### config.mk
export PLATFORM = ihp-sg13g2
export DESIGN_NAME = spart_rx
export DESIGN_NICKNAME = d
export VERILOG_FILES = /design/src/rtl/spart_rx.sv
export SDC_FILE = /design/constraint.sdc
export NUM_CORES = 1
export LEC_CHECK = 0
export BUFFER_PORTS_ARGS = -buffer_cell sg13g2_buf_2
export CAP_MARGIN = 20
export CORE_MARGIN = 24
export CORE_UTILIZATION = 59
export CTS_BUF_LIST = sg13g2_buf_4 sg13g2_buf_8
export DETAILED_ROUTE_END_ITERATION = 7
export GPL_TIMING_DRIVEN = 0
export HOLD_SLACK_MARGIN = 0.15
export PLACE_DENSITY_LB_ADDON = 0.05
export RECOVER_POWER = 25
export SETUP_SLACK_MARGIN = 0.2
export SYNTH_ARGS = -nofsm -noshare
export SYNTH_HDL_FRONTEND = slang
export SYNTH_SLANG_ARGS = --single-unit
### constraint.sdc
create_clock -name clk -period 1.3 [get_ports clk]
set_clock_uncertainty 0.1 [all_clocks]
set_input_delay 0.195 -clock clk [delete_from_list [all_inputs] [get_ports clk]]
set_output_delay 0.195 -clock clk [all_outputs]
set_load 0.005 [all_outputs]
### src/rtl/spart_rx.sv
// SPART receiver: 16x oversampled async serial input with a bus-readable data register.
// Define SPART_RX_OVERRUN_EN to build the overrun flag; otherwise OERR is tied low.
module spart_rx (
  input  logic       clk,
  input  logic       rst,
  input  logic       RxD,
  input  logic       Enable,
  input  logic       IORW,
  input  logic [1:0] IOADDR,
  output logic [7:0] RX_DATA,
  output logic       RDA,
  output logic       FERR,
  output logic       OERR
);

  typedef enum logic [1:0] {IDLE, START, DATA, STOP} state_t;

  state_t     r_state, w_state_nxt;
  logic [3:0] r_tick,  w_tick_nxt;
  logic [2:0] r_bit,   w_bit_nxt;
  logic [7:0] r_shift, w_shift_nxt;
  logic       r_rx_meta, r_rxs;
  logic       w_rd, w_good, w_bad;

  assign w_rd = IORW && (IOADDR == 2'b00);

  // Synchronizer runs every clk so the FSM always sees a settled line.
  always_ff @(posedge clk) begin
    if (rst) begin
      r_rx_meta <= 1'b1;
      r_rxs     <= 1'b1;
    end else begin
      r_rx_meta <= RxD;
      r_rxs     <= r_rx_meta;
    end
  end

  always_ff @(posedge clk) begin
    if (rst) begin
      r_state <= IDLE;
      r_tick  <= 4'd0;
      r_bit   <= 3'd0;
      r_shift <= 8'h00;
    end else begin
      r_state <= w_state_nxt;
      r_tick  <= w_tick_nxt;
      r_bit   <= w_bit_nxt;
      r_shift <= w_shift_nxt;
    end
  end

  always_comb begin
    w_state_nxt = r_state;
    w_tick_nxt  = r_tick;
    w_bit_nxt   = r_bit;
    w_shift_nxt = r_shift;
    w_good      = 1'b0;
    w_bad       = 1'b0;
    if (Enable) begin
      case (r_state)
        IDLE: begin
          if (!r_rxs) begin
            w_state_nxt = START;
            w_tick_nxt  = 4'd0;
          end
        end
        START: begin
          if (r_tick == 4'd7) begin
            w_tick_nxt = 4'd0;
            w_bit_nxt  = 3'd0;
            // Start bit gone high at mid-bit: treat as a glitch.
            w_state_nxt = r_rxs ? IDLE : DATA;
          end else begin
            w_tick_nxt = r_tick + 4'd1;
          end
        end
        DATA: begin
          if (r_tick == 4'd15) begin
            w_shift_nxt = {r_rxs, r_shift[7:1]};
            w_tick_nxt  = 4'd0;
            w_bit_nxt   = r_bit + 3'd1;
            if (r_bit == 3'd7) w_state_nxt = STOP;
          end else begin
            w_tick_nxt = r_tick + 4'd1;
          end
        end
        STOP: begin
          if (r_tick == 4'd15) begin
            w_good      = r_rxs;
            w_bad       = !r_rxs;
            w_tick_nxt  = 4'd0;
            w_state_nxt = IDLE;
          end else begin
            w_tick_nxt = r_tick + 4'd1;
          end
        end
        default: w_state_nxt = IDLE;
      endcase
    end
  end

  // A completing frame takes priority over a simultaneous data read.
  always_ff @(posedge clk) begin
    if (rst) begin
      RX_DATA <= 8'h00;
      RDA     <= 1'b0;
      FERR    <= 1'b0;
    end else begin
      if (w_good) begin
        RX_DATA <= r_shift;
        RDA     <= 1'b1;
        FERR    <= 1'b0;
      end else begin
        if (w_bad) FERR <= 1'b1;
        else if (w_rd) FERR <= 1'b0;
        if (w_rd) RDA <= 1'b0;
      end
    end
  end

`ifdef SPART_RX_OVERRUN_EN
  always_ff @(posedge clk) begin
    if (rst) begin
      OERR <= 1'b0;
    end else if (w_good && RDA && !w_rd) begin
      OERR <= 1'b1;
    end else if (w_rd) begin
      OERR <= 1'b0;
    end
  end
`else
  assign OERR = 1'b0;
`endif

endmodule

# After elaboration in Yosys (flattened, before gate mapping)
# Cells that the tools add are included.
classes:
  bitwise: 0
  reduce_logical: 13
  n_shift: 0
  n_lt_le_gt_ge: 0
  add_sub_neg: 2
  n_mul: 0
  n_div: 0
  eq_ne: 11
  muxes: 23
op_table:
  columns: ["operator", "count"]
  rows:
  - ["$mux 2", 6]
  - ["$mux 4", 3]
  - ["$pmux 4 s3", 1]
  - ["$ne 2x2->1 const B", 5]
  - ["$mux 1", 9]
  - ["$pmux 2 s4", 1]
  - ["$mux 3", 2]
  - ["$pmux 3 s2", 1]
  - ["$reduce_and 6->1", 1]
  - ["$reduce_bool 2->1", 3]
  - ["$add 4x1->4 const B", 1]
  - ["$eq 2x2->1 const B", 2]
  - ["$eq 4x3->1 const B", 1]
  - ["$eq 4x4->1 const B", 1]
  - ["$logic_not 2->1", 2]
  - ["$reduce_and 4->1", 1]
  - ["$reduce_or 2->1", 2]
  - ["$add 3x1->3 const B", 1]
  - ["$eq 3x3->1 const B", 1]
  - ["$reduce_and 3->1", 1]
  - ["$eq 2x1->1 const B", 1]
  - ["$reduce_and 2->1", 1]
  - ["$logic_and 1x1->1", 1]
  - ["$logic_not 1->1", 1]
word_totals:
  ff_bits: 29
  latchBits: 0
  word_cells: 58
  output_inout_bits: 11
  ram_bits: 0
  n_memories: 0
  romBits: 0
  in_bits: 7

# Longest topological paths before layout
# Gate-level depths: netlist of run 1.
logic_depth:
  ltp_word: 5
  ltp_mapped: 7
  ltp_nobuf: 4

# Worst setup path before layout of run 1
# Ideal clock, no wire load.
synth_path:
  kind: "register -> register"
  from: "reg r_tick[0]"
  to: "reg RX_DATA[7]"
  period_less_slack_ps: 1113
  n_path_buf: 2
  setup_time_ps: 126
  t_required_ps: 1074
  path_slack_ps: 187
  path_stages_with_launch: 7
  t_arrival_ps: 887
  cell_sequence: "dfrbpq_1 -> and4_2 -> and4_1 -> buf_8 -> buf_16 -> nand2b_1 -> a21oi_1"
synth_between:
  elab_chain_cells: 4
synth_lines:
  columns: ["item", "line", "source"]
  rows:
  - ["start: declaration", "19", "logic [3:0] r_tick, w_tick_nxt;"]
  - ["start signal: assignment", "46", "r_tick <= w_tick_nxt;"]
  - ["$eq 4x4->1", "88", "if (r_tick == 4'd15) begin"]
  - ["$mux 1", "88", null]
  - ["$mux 1", "60", "case (r_state)"]
  - ["$mux 1", "59", "if (Enable) begin"]
  - ["end signal: assignment", "110", "RX_DATA <= r_shift;"]
  - ["end: declaration", "10", "output logic [7:0] RX_DATA,"]
# Every way passes these cells.
# A chain may end at the register's enable or synchronous reset.

# Worst setup path after layout of run 1
layout_path:
  from: "reg r_tick[3]"
  to: "reg r_state[0]"
layout_between:
  elab_chain_cells: 3
  word_cells_on_any_way: 6
  cone_classes: "eq/ne: 5; reduce/logical: 1"
layout_lines:
  columns: ["item", "line", "source"]
  rows:
  - ["$eq 4x4->1 or $eq 4x3->1 (tied branches)", "78, 88, 68", null]
  - ["$ne 2x2->1 (no source line)", null, null]
  - ["$reduce_and 6->1 (no source line) (*)", null, null]
  - ["end signal: assignment", "45", "r_state <= w_state_nxt;"]
  - ["end: declaration", "18", "state_t r_state, w_state_nxt;"]
# Every way passes the cells marked *; elsewhere a longest branch is shown, timed or not.

==> out/results.md, run 1 <==
| Result | Value | Unit |
| --- | --- | --- |
| Vias in the first global route | 1380 | - |
| Combinational share of power | 0.032 | - |
| Routed vias/inst | 6.43 | - |
| Relative max-transition margin | 0.910 | - |
| WP data arrival | 1.27 | ns |
| DRC violations left | 0 | - |
| Top fanout value on the critical path | 2 | - |
| Top cell types by occurrence after synthesis | 29 x sg13g2_dfrbpq_1, 27 x sg13g2_nand2_1, 21 x sg13g2_a21oi_1 | - |
| Grt total ovfl | 0 | - |
| Layout net count | 245 | - |
| Max-cap violations | 0 | - |
| Metal3 wire len | 2780 | um |
| Worst-Skew Late Latency | 0.22 | ns |
| Placed Cells | 206 | - |
| DR WL Metal4 | 852 | um |
| Register bit count reported by yosys | 29 | - |
| Antenna violations before repair | 0 | - |
| Clock transition at the register clock pins on the worst setup and hold paths after CTS | 0.05 | ns |
| Global router's overall resource usage | 0.0630 | - |
| Final Max Tran Viols | 0 | - |
| Count of synthesis-stage warnings from yosys | 1 | - |
| Max IR drop VDD | 3.31 | mV |
| Metal2 Routed Length | 3420 | um |
| Unrepaired setup endpoints after global routing | true | - |
| Switching power | 300 | uW |
| Antenna fix cells | 0 | - |
| Clock sink count | 29 | - |
| Final weighted congestion in routability-driven placement | 0.478 | - |
| Number of I/O pins | 18 | - |
| DP Area | 0.00301 | mm2 |
| Ranking of synthesized cells by area | sg13g2_dfrbpq_1 54%, sg13g2_nand2_1 7.5%, sg13g2_a21oi_1 7.3%, sg13g2_nand2b_1 3.5%, sg13g2_nor2_1 3.1% | - |
| Final critical-path share of the clock period | 0.978 | - |
| Pins over their fanout limit | 0 | - |
| Count of H-tree levels built during CTS | 3 | - |
| Number of well taps | 0 | - |
| Core Area | 0.00401 | mm2 |
| First DRT Iteration DRCs | 308 | - |
| Routing usage on Metal2 | 0.170 | - |
| PD cells | 494 | mW/mm2 |
| Flop pwr share | 0.674 | - |
| Pre-antenna DRT Iters | 4 | - |
| Most heavily used metal layer in global routing | Metal2 | - |
| Clock buffer count from CTS | 9 | - |
| Commonest register cell after synthesis | sg13g2_dfrbpq_1 | - |
| Distinct cell type count after synthesis | 30 | - |
| Die outline height | 115 | um |
| Post-route worst hold slack | 0.191 | ns |
| Final Hold Fails | 0 | - |
| Worst-margin pin slew | 0.224 | ns |
| Syn avg cell area | 16.7 | um2 |
| Half-perimeter wire length after detailed placement | 3360 | um |
| Number of endpoints failing setup at the final stage | 0 | - |
| Metal3 GRT Util | 0.0915 | - |
| Count of buffers inserted at the top-level ports | 16 | - |
| Cell area after layout | 0.00363 | mm2 |
| Clock period minus final worst setup slack | 1.27 | ns |
| Clock root buffer master | sg13g2_buf_4 | - |
| Hold Path Class | flop to flop | - |
| TritonCTS clock tree | done | - |
| Setup Crit Path Kind | flop to flop | - |
| Die outline area | 0.0131 | mm2 |
| CP Data Required Time | 1.30 | ns |
| Clock buffer depth | 2 | - |
| Kind of end point of the critical path | flop | - |
| Starting Density | 0.652 | - |
| Number of nets with antenna violations after routing | 0 | - |
| Part of the Yosys area used for sequential elements | 0.544 | - |
| Die span in x | 115 | um |
| Total vias in the final route | 1556 | - |
| Cell Int Power | 1.49 | mW |
| Area of the mapped netlist | 0.00261 | mm2 |
| Proportion of layout cells with a drive suffix above 1 | 0.244 | - |
| Most numerous cell in the Yosys netlist | sg13g2_dfrbpq_1 | - |
| Routed WL per cell | 29.2 | um |
| Nature of the critical path startpoint | flop | - |
| Largest area contributor in the synthesized netlist | sg13g2_dfrbpq_1 | - |
| Metal4 track utilization from global routing | 0 | - |
| Max Freq | 787 | MHz |
| Fraction of post-synthesis cell area in the top cell type by area | 0.544 | - |
| Fin cells | 242 | - |
| Overall routed net length | 7080 | um |
| Run status | completed | - |
| Switching Share | 0.168 | - |
| Area growth, synth to finish | 38.8 | % |
| Num rows | 16 | - |
| Maximum number of pins on one net before global-route repair | 9 | - |
| Clock network power share | 0.294 | - |
| Gate count after technology mapping | 156 | - |
| Leakage power summed over all cells | 57.5 | nW |
| Wire length of the first global-routing pass | 8930 | um |
[worst max-delay path, cell delays in order, from the launching register on]
cell	delay [ns]
sg13g2_dfrbpq_2	0.19
sg13g2_buf_8	0.08
sg13g2_buf_16	0.07
sg13g2_and2_1	0.08
sg13g2_buf_1	0.07
sg13g2_buf_1	0.07
sg13g2_buf_1	0.07
sg13g2_buf_1	0.07
sg13g2_buf_2	0.08
sg13g2_o21ai_1	0.12
sg13g2_a22oi_1	0.08
sg13g2_nor2_1	0.08
[power groups by stage]
| stage | Clock, mW | Sequential, mW | Combinational, mW |
|---|---|---|---|
| 6_report | 0.526 | 1.21 | 0.0576 |
| 5_1_grt | 0.560 | 1.21 | 0.0626 |
| 4_1_cts | 0.500 | 1.21 | 0.0476 |
| 3_5_place_dp | 0 | 1.22 | 0.0408 |
| 3_3_place_gp | 0 | 1.22 | 0.0370 |
| 2_1_floorplan | 0 | 1.22 | 0.0262 |
[sequential cells by signal, indices dropped and copies added (netlist names)]
register / count
r_rxs: 1
FERR: 1
r_shift: 8
r_bit: 3
r_state: 2
RDA: 1
RX_DATA: 8
r_rx_meta: 1
r_tick: 4
[cells in the final DEF (no fill, tap or decap)]
cell,n
sg13g2_tiehi,29
sg13g2_buf_1,27
sg13g2_dfrbpq_1,23
sg13g2_nand2_1,19
sg13g2_a21oi_1,13
sg13g2_nor2_1,11
sg13g2_buf_4,11
sg13g2_inv_1,10
sg13g2_nand2b_1,10
sg13g2_buf_2,10
sg13g2_a21oi_2,9
sg13g2_nand2_2,9
sg13g2_o21ai_1,6
sg13g2_buf_8,6
sg13g2_dfrbpq_2,6
sg13g2_and2_1,5
sg13g2_nand4_1,5
sg13g2_a22oi_1,4
sg13g2_buf_16,4
sg13g2_nor2b_1,3
sg13g2_mux2_1,3
sg13g2_or2_1,3
sg13g2_dlygate4sd3_1,3
sg13g2_nand3_1,2
sg13g2_nor3_1,2
sg13g2_and4_2,1
sg13g2_and2_2,1
sg13g2_a221oi_1,1
sg13g2_nor2b_2,1
sg13g2_and3_2,1
sg13g2_nor4_1,1
sg13g2_a21o_1,1
sg13g2_and4_1,1
sg13g2_tielo,1
[per-stage QoR]
step,total power [mW],setup WS [ns],setup TNS [ns],util
3_5_place_dp,1.26,-0.189,-1.24,0.750
3_3_place_gp,1.26,0.109,0,0.740
4_1_cts,1.76,0.128,0,0.873
2_1_floorplan,1.25,0.215,0,-
6_report,1.79,0.0292,0,0.905
5_1_grt,1.83,-0.00729,-0.00729,0.905
[repair_timing]
action	in CTS	in global routing
gates resized for setup	23	23
setup endpoints to repair	19	26
hold endpoints to repair	4	0
setup buffers	17	1
pin swaps	7	9
hold buffers	3	0
[routing by layer]
metal   share of wire  vias to the layer above
Metal3           0.39                      136
Metal2           0.48                      727
Metal4           0.12                        4
Metal5         0.0035                        -
Metal1              -                      689
[logic make-up after synthesis]
| group | count (synthesis) | share of synthesized area |
|---|---|---|
| other cells | 2 | 0.00556 |
| buf+inv | 13 | 0.0577 |
| compound gates | 34 | 0.126 |
| flops | 29 | 0.544 |
| mux | 3 | 0.0208 |
| simple gates | 75 | 0.245 |
[area by class of cell]
class | count | area [um2]
inverters | 4 | 21.8
multi-input cells | 112 | 1100
plain buffers | 9 | 160
flip-flops and latches | 29 | 1430
clock inverters | 6 | 32.7
repair buffers | 43 | 528
tie cells | 30 | 218
clock buffers | 9 | 131
fillers | 110 | 381
[final timing paths]
check | slack, ns | depth (start not counted) | from | endpoint
setup / recovery | 0.03 | 11 | r_tick[3] | r_state[0]
hold / removal | 0.19 | 1 | r_rx_meta | r_rxs
setup reg to reg | 0.03 | 11 | r_tick[3] | r_state[0]
hold reg to reg | 0.19 | 1 | r_rx_meta | r_rxs
No activity file was read; power rests on OpenSTA's default activity.
==> inputs of run 2 (changes only) <==
--- a/config.mk
+++ b/config.mk
@@ -8,7 +8,7 @@
 export BUFFER_PORTS_ARGS = -buffer_cell sg13g2_buf_2
 export CAP_MARGIN = 20
 export CORE_MARGIN = 24
-export CORE_UTILIZATION = 59
+export CORE_UTILIZATION = 57
 export CTS_BUF_LIST = sg13g2_buf_4 sg13g2_buf_8
 export DETAILED_ROUTE_END_ITERATION = 7
 export GPL_TIMING_DRIVEN = 0
==> out/results.md, run 2 (synthesized netlist as in run 1, its figures left out) <==
| Result | Value | Unit | Change |
| --- | --- | --- | --- |
| Run status | completed | - |  |
| Layout net count | 242 | - | -1.2% |
| Post-layout power | 1.76 | mW | -1.7% |
| Proportion of layout cells with a drive suffix above 1 | 0.213 | - | -0.0313 |
| Die outline height | 116 | um | +1.0% |
| Die outline area | 0.0134 | mm2 | +2.0% |
| Max Freq | 851 | MHz | +8.1% |
| Worst reg2reg path endpoint | RX_DATA[7] | - |  |
| Final Hold Fails | 0 | - | unchanged |
| Num rows | 17 | - | +1 |
| WP data arrival | 1.17 | ns | -0.10 ns |
| Max-cap violations | 0 | - | unchanged |
| Final Max Tran Viols | 0 | - | unchanged |
| Max IR drop VDD | 2.51 | mV | -24% |
| CP Data Required Time | 1.29 | ns | about the same |
| Routed WL per cell | 21.3 | um | -27% |
| Largest registers | RX_DATA x8, r_shift x8, r_tick x4 | - |  |
| Final weighted congestion in routability-driven placement | 0.515 | - | +7.6% |
| PD cells | 500 | mW/mm2 | +1.2% |
| Clock transition at the register clock pins on the worst setup and hold paths after CTS | 0.04 | ns | about the same |
| Setup Crit Path Kind | flop to flop | - |  |
| Antenna violations before repair | 0 | - | unchanged |
| Leakage power summed over all cells | 77.7 | nW | +35% |
| Count of H-tree levels built during CTS | 3 | - | unchanged |
| Wire length of the first global-routing pass | 7880 | um | -12% |
| Total vias in the final route | 1350 | - | -13% |
| Cell mode on critical path | sg13g2_buf_16 | - |  |
| Final critical-path share of the clock period | 0.904 | - | -0.0735 |
| TritonCTS clock tree | done | - |  |
| Die span in x | 116 | um | +1.0% |
| Worst-Skew Late Latency | 0.22 | ns | about the same |
| Hold Path Class | primary input to flop | - |  |
| Grt total ovfl | 0 | - | unchanged |
| Core Area | 0.00435 | mm2 | +8.6% |
| Count of buffers inserted at the top-level ports | 16 | - | unchanged |
| Number of well taps | 0 | - | unchanged |
| Area growth, synth to finish | 34.8 | % |  |
| Metal2 Routed Length | 2610 | um | -24% |
| DRC violations left | 0 | - | unchanged |
| Kind of end point of the critical path | flop | - |  |
| Critical path destination | RX_DATA[7] | - |  |
| Chain of cells forming the critical path | buf_8 > buf_16 > and2_2 > and4_1 > buf_8 > buf_16 > buf_16 > nand2b_1 > a21oi_2 | - |  |
| Antenna fix cells | 0 | - | unchanged |
| Relative max-transition margin | 0.910 | - | about the same |
| Number of I/O pins | 18 | - | unchanged |
| Setup TNS | 0 | ns | unchanged |
| Path depth of the worst reg2reg path | 9 | - | -2 |
| Clock root buffer master | sg13g2_buf_4 | - |  |
| Maximum number of pins on one net before global-route repair | 9 | - | unchanged |
| Clock period minus final worst setup slack | 1.18 | ns | -0.0956 ns |
| Worst reg2reg startpoint | r_tick[3] | - |  |
| Top layer used by detailed routing | Metal4 | - |  |
| Core utilization of the finished layout | 0.809 | - | -0.0955 |
| Metal3 wire len | 2090 | um | -25% |
| Slowest cell on the critical path | sg13g2_dfrbpq_1 | - |  |
| Placement Setup Slack | -0.156 | ns | +0.0328 ns |
| CP Launch Point | r_tick[3] | - |  |
| Starting Density | 0.600 | - | -0.0514 |
| First DRT Iteration DRCs | 171 | - | -44% |
| Clock buffer depth | 2 | - | unchanged |
| DR WL Metal4 | 401 | um | -53% |
| Unrepaired setup endpoints after global routing | true | - |  |
| Most frequent standard cell in the layout excluding fill and tap cells | sg13g2_tiehi | - |  |
| Overall routed net length | 5100 | um | -28% |
| Clock buffer count from CTS | 9 | - | unchanged |
| Number of nets with antenna violations after routing | 0 | - | unchanged |
| Half-perimeter wire length after detailed placement | 3390 | um | +0.92% |
| Smallest setup slack after layout | 0.125 | ns | +0.0956 ns |
| Worst-margin pin slew | 0.226 | ns | +0.00123 ns |
| Post-route worst hold slack | 0.176 | ns | -0.0147 ns |
| Number of endpoints failing setup at the final stage | 0 | - | unchanged |
| Clock sink count | 29 | - | unchanged |
| Vias in the first global route | 1263 | - | -8.5% |
| FF-to-FF setup slack | 0.12 | ns | +0.10 ns |
| Pre-antenna DRT Iters | 4 | - | unchanged |
| Pins over their fanout limit | 0 | - | unchanged |
| Nature of the critical path startpoint | flop | - |  |
| Top fanout value on the critical path | 8 | - | +6 |
| Routed vias/inst | 5.63 | - | -13% |
| Crit-path max cell delay | 0.19 | ns | about the same |
| Global router's overall resource usage | 0.0542 | - | -0.00873 |
| Most used cells in the layout excluding fill and tap cells | 29 x sg13g2_tiehi, 27 x sg13g2_buf_1, 25 x sg13g2_dfrbpq_1 | - |  |
[run 2: cell types whose count changed in the layout (fill, tap and decap cells not counted), sizes merged]
cell,change
inv,+1
buf,-3
[run 2: where the power goes]
part / switching [mW] / total (mW) / internal [mW]
logic: 0.0326 / 0.0517 / 0.0191
registers: 0.00329 / 1.21 / 1.21
clock network: 0.233 / 0.501 / 0.269
total: 0.268 / 1.76 / 1.49
[run 2: area by class of cell]
cell class	count	area (um2)
Clock buffer	9	131
Clock inverter	7	38.1
Multi-Input combinational cell	112	1090
Sequential cell	29	1430
Tie cell	30	218
Timing Repair Buffer	40	435
Inverter	4	21.8
Fill cell	169	829
Buffer	9	154
[run 2: what timing repair did]
action	CTS	global route
hold endpoints to repair	4	0
setup endpoints to repair	18	23
resized for setup	20	12
setup buffers	10	5
hold buffers	3	0
pin swaps	4	7
[run 2: how the worst min path moves through the flow]
stage                          from        end  cells after the start
after global routing            rst  r_tick[1]                      4
after CTS                       rst  r_tick[1]                      4
after global placement    r_rx_meta      r_rxs                      1
after detailed placement  r_rx_meta      r_rxs                      1
after floorplan           r_rx_meta      r_rxs                      1
final                           rst  r_tick[1]                      4
[run 2: metrics by stage]
stage	instance area [um2]	cells
3_3_place_gp	2960	200
5_1_grt	3520	240
6_report	3520	240
2_1_floorplan	2820	184
4_1_cts	3430	235
3_5_place_dp	3010	206
[run 2: worst max-delay path: cells and delay by family (launching register included)]
family	cells	cell delay (ns)
and+or+nand+nor	3	0.34
DFF	1	0.19
buffers and inverters	5	0.37
AOI/OAI and AO/OA	1	0.05
[run 2: per-layer routing]
layer	GRT usage	up-vias
Metal5	0	-
Metal4	0.00137	0
Metal3	0.0804	61
Metal2	0.143	606
Metal1	-	683
==> inputs of run 3 (changes only) <==
--- a/config.mk
+++ b/config.mk
@@ -5,10 +5,12 @@
 export SDC_FILE = /design/constraint.sdc
 export NUM_CORES = 1
 export LEC_CHECK = 0
-export BUFFER_PORTS_ARGS = -buffer_cell sg13g2_buf_2
+export BUFFER_PORTS_ARGS = -buffer_cell sg13g2_buf_1
 export CAP_MARGIN = 20
+export CELL_PAD_IN_SITES_DETAIL_PLACEMENT = 1
+export CELL_PAD_IN_SITES_GLOBAL_PLACEMENT = 2
 export CORE_MARGIN = 24
-export CORE_UTILIZATION = 57
+export CORE_UTILIZATION = 39
 export CTS_BUF_LIST = sg13g2_buf_4 sg13g2_buf_8
 export DETAILED_ROUTE_END_ITERATION = 7
 export GPL_TIMING_DRIVEN = 0
==> out/results.md, run 3 (synthesized netlist as in run 1, its figures left out) <==
| Result | Value | Unit | Change |
| --- | --- | --- | --- |
| Run status | completed | - |  |
| Area used by sequential logic in the layout | 0.00143 | mm2 | +0.13% |
| Area growth, synth to finish | 41.7 | % |  |
| Clock transition at the register clock pins on the worst setup and hold paths after CTS | 0.04 | ns | about the same |
| Grt total ovfl | 0 | - | unchanged |
| Most heavily used metal layer in global routing | Metal2 | - |  |
| Count of buffers inserted at the top-level ports | 16 | - | unchanged |
| Number of nets with antenna violations after routing | 0 | - | unchanged |
| DP Area | 0.00298 | mm2 | -0.97% |
| Kind of end point of the critical path | flop | - |  |
| Hold endpoint | r_tick[1] | - |  |
| Chain of cells forming the critical path | and4_2 > and4_1 > buf_8 > buf_16 > buf_16 > nand2_2 > a21oi_1 | - |  |
| Cell mode on critical path | sg13g2_buf_16 | - |  |
| Combined area of the multi-input logic cells | 0.00114 | mm2 | +4.5% |
| Clock sink count | 29 | - | unchanged |
| Crit-path max cell delay | 0.22 | ns | +0.03 ns |
| Placement Setup Slack | -0.194 | ns | -0.0379 ns |
| Routed vias/inst | 5.10 | - | -9.4% |
| Global router's overall resource usage | 0.0466 | - | -0.00762 |
| Vias in the first global route | 1329 | - | +5.2% |
| Count of buffering cells on the critical path with inverters included | 3 | - | -2 |
| Most frequent standard cell in the layout excluding fill and tap cells | sg13g2_buf_1 | - |  |
| Routed WL per cell | 22.4 | um | +5.5% |
| Count of H-tree levels built during CTS | 3 | - | unchanged |
| Layout net count | 250 | - | +3.3% |
| First DRT Iteration DRCs | 88 | - | -49% |
| Clock root buffer master | sg13g2_buf_4 | - |  |
| Setup Crit Path Kind | flop to flop | - |  |
| Routing usage on Metal2 | 0.128 | - | -0.0154 |
| Half-perimeter wire length after detailed placement | 3750 | um | +11% |
| Clock buffer depth | 2 | - | unchanged |
| Hold Path Class | primary input to flop | - |  |
| Relative max-transition margin | 0.903 | - | -0.00677 |
| Maximum number of pins on one net before global-route repair | 9 | - | unchanged |
| Number of I/O pins | 18 | - | unchanged |
| Pre-antenna DRT Iters | 4 | - | unchanged |
| Antenna violations before repair | 0 | - | unchanged |
| Worst hold start | rst | - |  |
| Starting Density | 0.423 | - | -0.177 |
| Core utilization of the finished layout | 0.600 | - | -0.210 |
| CP Data Required Time | 1.30 | ns | about the same |
| Path depth of the worst reg2reg path | 7 | - | -2 |
| Worst-margin pin slew | 0.243 | ns | +0.0170 ns |
| Worst reg2reg startpoint | r_tick[0] | - |  |
| Overall routed net length | 5560 | um | +9.0% |
| Max-cap violations | 0 | - | unchanged |
| Top fanout value on the critical path | 8 | - | unchanged |
| Final Max Tran Viols | 0 | - | unchanged |
| Worst Hold Path Cells | 4 | - | unchanged |
| Core Area | 0.00617 | mm2 | +42% |
| Die span in x | 130 | um | +12% |
| Num rows | 20 | - | +3 |
| Proportion of layout cells with a drive suffix above 1 | 0.250 | - | +0.0375 |
| Final Hold Fails | 0 | - | unchanged |
| WP data arrival | 1.18 | ns | about the same |
| TritonCTS clock tree | done | - |  |
| Cell area after layout | 0.00370 | mm2 | +5.1% |
| Number of well taps | 0 | - | unchanged |
| Unrepaired setup endpoints after global routing | true | - |  |
| Smallest setup slack after layout | 0.120 | ns | -0.00452 ns |
| Slowest cell on the critical path | sg13g2_and4_2 | - |  |
| DRC violations left | 0 | - | unchanged |
| Final weighted congestion in routability-driven placement | 0.461 | - | -10% |
| Pins over their fanout limit | 0 | - | unchanged |
| Max IR drop VDD | 8.31 | mV | +230% |
| Count of fill cells added during filler insertion | 408 | - | +140% |
| Die outline area | 0.0169 | mm2 | +26% |
| Antenna fix cells | 0 | - | unchanged |
| Metal3 GRT Util | 0.0660 | - | -0.0144 |
| FF-to-FF setup slack | 0.12 | ns | about the same |
| Total vias in the final route | 1264 | - | -6.4% |
| PD cells | 477 | mW/mm2 | -4.6% |
| Post-layout power | 1.77 | mW | +0.23% |
| Leakage power summed over all cells | 153 | nW | +97% |
| Nature of the critical path startpoint | flop | - |  |
| Metal4 track utilization from global routing | 0 | - | -0.00137 |
| Setup TNS | 0 | ns | unchanged |
| Wire length of the first global-routing pass | 8640 | um | +9.7% |
| Max Freq | 848 | MHz | -0.38% |
| Number of endpoints failing setup at the final stage | 0 | - | unchanged |
| Cell family contributing the most delay on the critical path | simple AND/OR/NAND/NOR gates | - |  |
| Largest registers | RX_DATA x8, r_shift x8, r_tick x4 | - |  |
| Worst reg2reg path endpoint | RX_DATA[7] | - |  |
| Final critical-path share of the clock period | 0.908 | - | +0.00348 |
| Clock period minus final worst setup slack | 1.18 | ns | +0.00452 ns |
| Clock buffer count from CTS | 9 | - | unchanged |
| Die outline height | 130 | um | +12% |
| Most used cells in the layout excluding fill and tap cells | 36 x sg13g2_buf_1, 29 x sg13g2_tiehi, 24 x sg13g2_dfrbpq_1 | - |  |
| Worst-Skew Late Latency | 0.23 | ns | about the same |
[run 3: cell count changes in the layout (fill, tap and decap cells not counted), moves of 2 or more]
| cell | delta |
|---|---|
| sg13g2_buf_1 | +9 |
| sg13g2_buf_2 | -6 |
| sg13g2_buf_8 | +5 |
| sg13g2_nand2_1 | -7 |
| sg13g2_nand2_2 | +7 |
| sg13g2_nor3_1 | -2 |
| sg13g2_nor3_2 | +2 |
[run 3: per-stage QoR]
stage          hold slack (ns)  instances
2_1_floorplan            0.166        184
3_3_place_gp             0.168        200
3_5_place_dp             0.173        206
4_1_cts                  0.162        239
5_1_grt                  0.159        248
6_report                 0.155        248
[run 3: how the worst max path moves through the flow]
stage / start / to / slack [ns] / cells past startpoint
global route: r_tick[3] / RX_DATA[7] / 0.07 / 9
CTS: r_tick[3] / RX_DATA[1] / 0.13 / 9
global placement: Enable / RX_DATA[7] / 0.05 / 7
floorplan: r_tick[0] / RX_DATA[7] / 0.22 / 6
detailed placement: r_tick[3] / RX_DATA[1] / -0.19 / 9
finish: r_tick[0] / RX_DATA[7] / 0.12 / 7
[run 3: worst register-to-register path, stage by stage (launching register included)]
cell and delay [ns]:
sg13g2_dfrbpq_2 0.19, sg13g2_and4_2 0.22, sg13g2_and4_1 0.20, sg13g2_buf_8 0.09, sg13g2_buf_16 0.07, sg13g2_buf_16 0.07, sg13g2_nand2_2 0.04, sg13g2_a21oi_1 0.07
[run 3: area by class of cell]
type,instances,share of cell area
flip-flops and latches,29,0.386
multi-input cells,112,0.309
repair buffers,48,0.149
tie cells,30,0.0589
plain buffers,9,0.0456
clock buffers,9,0.0353
clock inverters,7,0.0103
inverters,4,0.00589
[run 3: power breakdown]
| group | internal [mW] | switching, mW | total [mW] |
|---|---|---|---|
| logic | 0.0181 | 0.0342 | 0.0523 |
| clock network | 0.269 | 0.236 | 0.505 |
| registers | 1.21 | 0.00335 | 1.21 |
[run 3: what timing repair did]
item / CTS / global route
hold buffers: 3 / 0
endpoints found under the setup margin: 19 / 26
pin swaps: 3 / 18
setup buffers: 14 / 9
resized for setup: 22 / 34
endpoints found under the hold margin: 4 / 0
[run 3: routing by layer]
metal / up-vias / routed length, um
Metal1: 703 / -
Metal2: 542 / 3340
Metal3: 17 / 2100
Metal4: 2 / 102
Metal5: - / 24
